### src/rtl/aes_ctr_sequencer.sv
// aes_ctr_sequencer: CTR-mode sequencer for an AES-256 core.
// Issues counter blocks ahead of demand, buffers returned keystream in a FIFO,
// and XORs it onto the plaintext stream to produce the ciphertext stream.
// Ports:
//   clk, rst                      clock, asynchronous active-high reset
//   cfg_start, cfg_iv             packet start and initial counter block (IDLE only)
//   busy, done, err_overflow      status: not idle, completion pulse, sticky FIFO overflow
//   blocks_done                   ciphertext words delivered since reset (wraps)
//   core_req_*                    counter blocks to the core (valid/ready)
//   core_rsp_*                    keystream from the core, in order, cannot be stalled
//   s_axis_*                      plaintext in
//   m_axis_*                      ciphertext out
module aes_ctr_sequencer #(
    parameter int DATA_WIDTH = 128,
    parameter int CTR_WIDTH  = 32,
    parameter int KS_DEPTH   = 8
) (
    input  logic                  clk,
    input  logic                  rst,
    input  logic                  cfg_start,
    input  logic [DATA_WIDTH-1:0] cfg_iv,
    output logic                  busy,
    output logic                  done,
    output logic                  err_overflow,
    output logic [31:0]           blocks_done,
    output logic [DATA_WIDTH-1:0] core_req_data,
    output logic                  core_req_valid,
    input  logic                  core_req_ready,
    input  logic [DATA_WIDTH-1:0] core_rsp_data,
    input  logic                  core_rsp_valid,
    input  logic [DATA_WIDTH-1:0] s_axis_tdata,
    input  logic                  s_axis_tvalid,
    input  logic                  s_axis_tlast,
    output logic                  s_axis_tready,
    output logic [DATA_WIDTH-1:0] m_axis_tdata,
    output logic                  m_axis_tvalid,
    output logic                  m_axis_tlast,
    input  logic                  m_axis_tready
);
    localparam int AW = $clog2(KS_DEPTH);
    localparam int CW = AW + 1;

    typedef enum logic [1:0] {IDLE, RUN, FLUSH} state_t;

    state_t                state_q, state_d;
    logic [DATA_WIDTH-1:0] ctr_q, ctr_d;
    logic [CW-1:0]         out_q, out_d, cnt_q, cnt_d;
    logic [AW-1:0]         rd_q, wr_q;
    logic [DATA_WIDTH-1:0] mem_q [KS_DEPTH];
    logic                  req_valid_q, req_valid_d;
    logic                  m_valid_q, m_valid_d, m_last_q, m_last_d;
    logic [DATA_WIDTH-1:0] m_data_q, m_data_d;
    logic                  done_q, done_d, err_q, err_d;
    logic [31:0]           blocks_q, blocks_d;
    logic                  req_hs, s_hs, m_hs, fifo_empty, fifo_full, pop, push, flush_exit;
    logic [CW:0]           credit;

    assign fifo_empty     = cnt_q == '0;
    assign fifo_full      = cnt_q == CW'(KS_DEPTH);
    assign s_axis_tready  = state_q == RUN && !fifo_empty && (!m_valid_q || m_axis_tready);
    assign req_hs         = req_valid_q && core_req_ready;
    assign s_hs           = s_axis_tvalid && s_axis_tready;
    assign m_hs           = m_valid_q && m_axis_tready;
    // In FLUSH every keystream word is discarded as soon as it reaches the FIFO head.
    assign pop            = s_hs || (state_q == FLUSH && !fifo_empty);
    // A full FIFO still accepts a push when it pops in the same cycle.
    assign push           = core_rsp_valid && (!fifo_full || pop);
    // A request still held on the interface will produce a response, so it blocks exit too.
    assign flush_exit     = state_q == FLUSH && out_q == '0 && fifo_empty && !m_valid_q && !req_valid_q;

    assign busy           = state_q != IDLE;
    assign done           = done_q;
    assign err_overflow   = err_q;
    assign blocks_done    = blocks_q;
    assign core_req_data  = ctr_q;
    assign core_req_valid = req_valid_q;
    assign m_axis_tdata   = m_data_q;
    assign m_axis_tvalid  = m_valid_q;
    assign m_axis_tlast   = m_last_q;

    always_comb begin
        state_d     = state_q == IDLE && cfg_start ? RUN :
                      state_q == RUN && s_hs && s_axis_tlast ? FLUSH :
                      flush_exit ? IDLE : state_q;
        ctr_d       = state_q == IDLE && cfg_start ? cfg_iv :
                      req_hs ? {ctr_q[DATA_WIDTH-1:CTR_WIDTH], ctr_q[CTR_WIDTH-1:0] + CTR_WIDTH'(1)} : ctr_q;
        out_d       = out_q + CW'(req_hs) - CW'(core_rsp_valid);
        cnt_d       = cnt_q + CW'(push) - CW'(pop);
        credit      = {1'b0, out_d} + {1'b0, cnt_d};
        // A pending request keeps its credit; a new one needs room for outstanding + stored.
        req_valid_d = (req_valid_q && !core_req_ready) ||
                      (state_q == RUN && state_d == RUN && credit < (CW+1)'(KS_DEPTH));
        m_valid_d   = s_hs || (m_valid_q && !m_axis_tready);
        m_data_d    = s_hs ? s_axis_tdata ^ mem_q[rd_q] : m_data_q;
        m_last_d    = s_hs ? s_axis_tlast : m_last_q;
        blocks_d    = blocks_q + 32'(m_hs);
        err_d       = err_q || (core_rsp_valid && !push);
        done_d      = flush_exit;
    end

    always_ff @(posedge clk or posedge rst) begin
        if (rst) begin
            state_q     <= IDLE;
            ctr_q       <= '0;
            out_q       <= '0;
            cnt_q       <= '0;
            rd_q        <= '0;
            wr_q        <= '0;
            req_valid_q <= 1'b0;
            m_valid_q   <= 1'b0;
            m_last_q    <= 1'b0;
            m_data_q    <= '0;
            done_q      <= 1'b0;
            err_q       <= 1'b0;
            blocks_q    <= '0;
        end else begin
            state_q     <= state_d;
            ctr_q       <= ctr_d;
            out_q       <= out_d;
            cnt_q       <= cnt_d;
            rd_q        <= rd_q + AW'(pop);
            wr_q        <= wr_q + AW'(push);
            req_valid_q <= req_valid_d;
            m_valid_q   <= m_valid_d;
            m_last_q    <= m_last_d;
            m_data_q    <= m_data_d;
            done_q      <= done_d;
            err_q       <= err_d;
            blocks_q    <= blocks_d;
        end
    end

    always_ff @(posedge clk) begin
        if (push) mem_q[wr_q] <= core_rsp_data;
    end
endmodule
### config.mk
export PLATFORM = ihp-sg13g2
export DESIGN_NAME = aes_ctr_sequencer
export DESIGN_NICKNAME = d
export VERILOG_FILES = /design/src/rtl/aes_ctr_sequencer.sv
export SDC_FILE = /design/constraint.sdc
export NUM_CORES = 2
export LEC_CHECK = 0
export BUFFER_PORTS_ARGS = -buffer_cell sg13g2_buf_2
export CAP_MARGIN = 30
export CORE_MARGIN = 20
export CORE_UTILIZATION = 40
export CTS_CLUSTER_SIZE = 8
export DETAILED_ROUTE_END_ITERATION = 10
export PLACE_DENSITY = 0.61
export SLEW_MARGIN = 20
export SYNTH_ARGS = -nofsm -noshare
export SYNTH_HDL_FRONTEND = slang
export SYNTH_SLANG_ARGS = --single-unit
### constraint.sdc
create_clock -name clk -period 17.6 [get_ports clk]
set_input_delay 5.28 -clock clk [delete_from_list [all_inputs] [get_ports clk]]
set_output_delay 5.28 -clock clk [all_outputs]
set_load 0.03 [all_outputs]
=== Yosys cells after proc, flatten, opt, wreduce, memory -nomap -nowiden ===
Memory sizes are Yosys's and may differ from the RTL's.
Index checks and enable logic that the tools add are counted.

* Register bits: 309
* Memory bits (writable): 1024
* Bits of input ports: 392
* Logic and storage cells: 74
* Memories kept: 1

{| class="wikitable"
|+ Memory list
! memory !! words !! bits a word !! read ports !! clocked after Yosys merged registers in !! write ports !! line !! RTL
|-
| mem_q || 8 || 128 || 1 || 0 || 1 || 49 || <nowiki>logic [DATA_WIDTH-1:0] mem_q [KS_DEPTH];</nowiki>
|}

* $add $sub $neg: 9
* $lt $le $gt $ge: 1
* Eq/ne operators: 4
* Multiplexer cells: 7
* Bitwise operators: 1
* Reduce and logical (&&, ||, !) cells: 37

{| class="wikitable"
|+ Operators by type and width
! cell !! number
|-
| 2-to-1 mux 128 bit || 1
|-
| bitwise XOR 128 bit || 1
|-
| adder 32 x 1 -> 32 bit || 1
|-
| adder 32 x 1 -> 32 bit (second input constant) || 1
|-
| 2-to-1 mux 32 bit || 1
|-
| logical AND 1 bit || 19
|-
| adder 4 x 1 -> 4 bit || 2
|-
| logical NOT 4 bit || 2
|-
| subtractor 4 x 1 -> 4 bit || 2
|-
| logical NOT 1 bit || 7
|-
| adder 3 x 1 -> 3 bit || 2
|-
| logical OR 1 bit || 6
|-
| 2-to-1 mux 2 bit || 3
|-
| adder 4 x 4 -> 5 bit || 1
|-
| < comparator 5 x 4 -> 1 bit (second input constant) || 1
|-
| equality test 2 x 1 -> 1 bit (second input constant) || 2
|-
| equality test 4 bit (second input constant) || 1
|-
| nonzero test 2 bit || 2
|-
| equality test 2 bit (second input constant) || 1
|-
| logical NOT 2 bit || 1
|-
| 2-to-1 mux 1 bit || 2
|}

=== Depth between registers and ports, before layout ===
* Depth after elaboration: 14
* Depth in mapped cells: 13

=== Worst setup path after synthesis ===
OpenSTA, ideal clock, no wires.

* Kind: input port to output port
* From: input m_axis_tready
* To: output s_axis_tready
* Data arrival time: 5.709 ns
* Required time: 12.320 ns
* Slack: 6.611 ns
* Stages on the path: 3
* Buffers on the path: 1
* Cell sequence: buf_8 > nor2b_1 > nor3_1

* Word-level cells in the longest chain between the ends: 2

{| class="wikitable"
|+ RTL lines
! what !! line !! RTL
|-
| start: declaration || 38 || <nowiki>input logic m_axis_tready</nowiki>
|-
| logical OR 1 bit || 60 || <nowiki>assign s_axis_tready = state_q == RUN && !fifo_empty && (!m_valid_q || m_axis_tready);</nowiki>
|-
| logical AND 1 bit || 60 ||
|-
| end: declaration || 34 || <nowiki>output logic s_axis_tready,</nowiki>
|}

Every way passes these cells.

=== Worst setup path after layout ===
Same ends and word-level chain as after synthesis.

==> metrics.cfg <==
[cts]
insertion_delay_ns = 0.44
cts_sinks = 1333
htreeDepth = 5
clkSlewWorstSetupHoldPaths_ns = 0.02
post_cts_resized = 0
numCtsBuffers = 216
cts_setup_buffers = 0
root_buffer = buf_16
cts_hold_buffers = 0
clockBufferDepth = 4
tritoncts = built

[place]
gp_congestion = 0.537
port_buffers = 686
placed_cell_area_um2 = 122000
hpwlAfterDp_mm = 155

[finish]
fin_area_um2 = 132000
drive_gt1_share_pct = 15.6
area_delta_synth_final_pct = 19.3
nets = 6305

[route]
vias = 34200
vias_per_cell = 5.77
dr_wl_metal3_mm = 101
dr.pass1.iters = 4
avgRoutedWirePerCell_um = 34.8
drc = 0
initialDrtViolationCount = 1123
postRouteAntennaNets = 0
wl_metal4_um = 662
wl_metal2_mm = 105
wirelength_mm = 206

[power_and_ir_drop]
swShare_pct = 21.9
p_leak_uw = 9.90
p_per_area_nw_per_um2 = 95.1
seq_power_share_pct = 51.3
vdd_drop_max_mv = 0.865
internal-power_uw = 9810
power.switching_uw = 2750
p_clk_share_pct = 22.2
p_comb_share_pct = 26.5

[synthesis]
ys_ff_latch = 1333
synth_cells = 4028
synth_top_area_cell = dfrbpq_1
netlist.area_leader.share_pct = 59.0
synth_area_leaders = dfrbpq_1, mux2_1, mux4_1
synthDistinctLibCells = 39
netlist_area_um2 = 111000
yosysWarnings = 1
avgSynthCellArea_um2 = 27.5
ys_seq_area_share_pct = 59.0
synth_flop_cell = dfrbpq_1

[worst_setup_path]
setup.worst_path.class = input pin to output port
timing.rr.start = m_axis_tvalid$_DFF_PP0_
regToRegSetupSlack_ns = 14.00
end_kind = output port
critPathSlowestCell = nor3_1
cp-start-kind = input pin
worstPathRequired_ns = 12.32
r2r-end = mem_q[6][41]$_DFFE_PP_
arrival_ns = 5.82
crit_fanout = 5
reg2reg_depth = 14
crit_end = s_axis_tready
crit_path_frequent_cell = buf_2
cpPeakStageDelay_ns = 0.20
setup.worst_path.start = m_axis_tready
crit_path_cell_trace = buf_2 -> nor2b_1 -> nor3_1 -> buf_2

[sta]
fin_skew_ns = 0.0236
drv_fanout = 1
tightest_slew_ns = 1.39
setup_tns_ns = 0
setup_viol = 0
min_period_ns = 11.10
period_share_pct = 63.0
grt_setup_unrepaired = false
final_max_slew_viol_count = 0
timing.fmax_mhz = 90.1
hold_violations = 0
slew_headroom_pct = 44.5

[global_route]
antenna_found_initial = 1
grt_max_degree = 17
grt-ovfl-total = 0
grt_pass1_wl_mm = 304
grt.total_usage_pct = 8.08
grt_pass1_vias = 38900

[status]
status = complete, but fails checks
violations = fanout limit

[worst_hold_path]
hold_path_class = flop to flop

[floorplanning]
io_pins = 687
die_area_um2 = 321000
die_y_um = 566
tap_cells = 0
coreArea_um2 = 274000
fp-row-count = 138
start_util_pct = 40.4
die_x_um = 566

[job]
cap_viol_max_count = 0

## worst min path at each step
stage	depth (start not counted)	slack (ns)	to	start
after global placement	2	0.27	m_axis_tdata[126]$_DFFE_PP0P_	m_axis_tdata[126]$_DFFE_PP0P_
after CTS	2	0.28	m_axis_tdata[117]$_DFFE_PP0P_	m_axis_tdata[117]$_DFFE_PP0P_
after detailed placement	2	0.27	m_axis_tdata[117]$_DFFE_PP0P_	m_axis_tdata[117]$_DFFE_PP0P_
final	2	0.28	m_axis_tdata[117]$_DFFE_PP0P_	m_axis_tdata[117]$_DFFE_PP0P_
after global routing	2	0.30	m_axis_tdata[127]$_DFFE_PP0P_	m_axis_tdata[127]$_DFFE_PP0P_
after floorplan	1	0.26	wr_q[0]$_DFF_PP0_	wr_q[0]$_DFF_PP0_
## logic make-up (layout without fill, tap and decap cells)
kind of cell    Yosys count  in the layout  synth area share [%]
buf+inv                 454           1322                  4.86
other cells               1           1025               0.00655
flops                  1333           1333                  59.0
compound gates          193            193                  1.60
mux                    1507           1507                  29.3
xor+xnor                204            204                  2.67
simple gates            336            336                  2.61
## synthesized netlist by cell type, types with 2 or more instances
library cell,count
a21o_1,3
a21oi_1,39
a221oi_1,2
a22oi_1,2
and2_1,9
and3_1,6
and4_1,3
buf_1,246
buf_16,11
buf_2,54
buf_4,32
buf_8,85
dfrbpq_1,1333
inv_1,26
mux2_1,1251
mux4_1,256
nand2_1,160
nand2b_1,6
nand2b_2,2
nand3_1,32
nand4_1,17
nor2_1,48
nor2_2,2
nor2b_1,6
nor3_1,16
nor3_2,5
nor4_1,8
nor4_2,4
o21ai_1,147
or2_1,4
or3_1,2
or4_1,2
xnor2_1,180
xor2_1,24
## routing by layer
layer | track usage [%] | up-vias | share of wire, %
Metal4 | 0 | 4 | 0.32
Metal1 | - | 18500 | -
Metal5 | 0 | - | 0.022
Metal3 | 14.5 | 137 | 49
Metal2 | 18.1 | 15500 | 51
## power groups by stage
stage / Combinational (uW) / Sequential, uW / Clock, uW
4_1_cts: 3390 / 6460 / 2810
3_3_place_gp: 3350 / 6460 / 0
2_1_floorplan: 2580 / 6490 / 0
6_report: 3330 / 6450 / 2790
5_1_grt: 3610 / 6560 / 2930
3_5_place_dp: 3370 / 6490 / 0
## layout make-up
type                            count  area, um2
Timing Repair Buffer             1072       9020
Clock buffer                      224      10100
Multi-Input combinational cell   2240      40100
Inverter                           26        142
Sequential cell                  1333      65300
Fill cell                       14700     142000
Antenna cell                        1       5.44
Tie cell                         1024       7430
## stage by stage
| stage | std cells | power [uW] | setup WS, ns | hold slack, ns | util, % |
|---|---|---|---|---|---|
| final | 5920 | 12600 | 6.50 | 0.279 | 48.1 |
| after CTS | 5919 | 12700 | 6.50 | 0.283 | 48.1 |
| after floorplan | 5051 | 9060 | 6.61 | 0.260 | - |
| after detailed placement | 5695 | 9860 | 6.50 | 0.275 | 44.4 |
| after global routing | 5919 | 13100 | 6.46 | 0.297 | 48.1 |
| after global placement | 5695 | 9810 | 6.47 | 0.272 | 44.4 |
## placed cells by master, fill, tap and decap left out
master	synthesis	final
a21o_1	3	3
a21oi_1	39	39
a221oi_1	2	2
a22oi_1	2	2
and2_1	9	9
and3_1	6	6
and3_2	1	1
and4_1	3	3
antennanp	0	1
buf_1	246	386
buf_16	11	223
buf_2	54	686
buf_8	85	1
dfrbpq_1	1333	1333
inv_1	26	26
mux2_1	1251	1251
mux4_1	256	256
nand2_1	160	160
nand2_2	1	1
nand2b_1	6	6
nand2b_2	2	2
nand3_1	32	32
nand3b_1	1	1
nand4_1	17	17
nor2_1	48	48
nor2_2	2	2
nor2b_1	6	6
nor2b_2	1	1
nor3_1	16	16
nor3_2	5	5
nor4_1	8	8
nor4_2	4	4
o21ai_1	147	147
or2_1	4	4
or3_1	2	2
or4_1	2	2
tiehi	1	1024
xnor2_1	180	180
xor2_1	24	24
## worst max-delay path: cells and delay by family
kind / cells / cell delay, ns
simple gates: 2 / 0.27
buf+inv: 2 / 0.27
## sequential cells by signal (all words and copies together), names as in the netlist
register and cells:
m_axis_tlast 1, mem_q 1024, m_axis_tdata 128, m_axis_tvalid 1, rd_q 3, cnt_q 4, done 1, blocks_done 32
wr_q 3, state_q 2, out_q 4, err_overflow 1, core_req_data 128, core_req_valid 1
(Power assumes the default switching activity.)
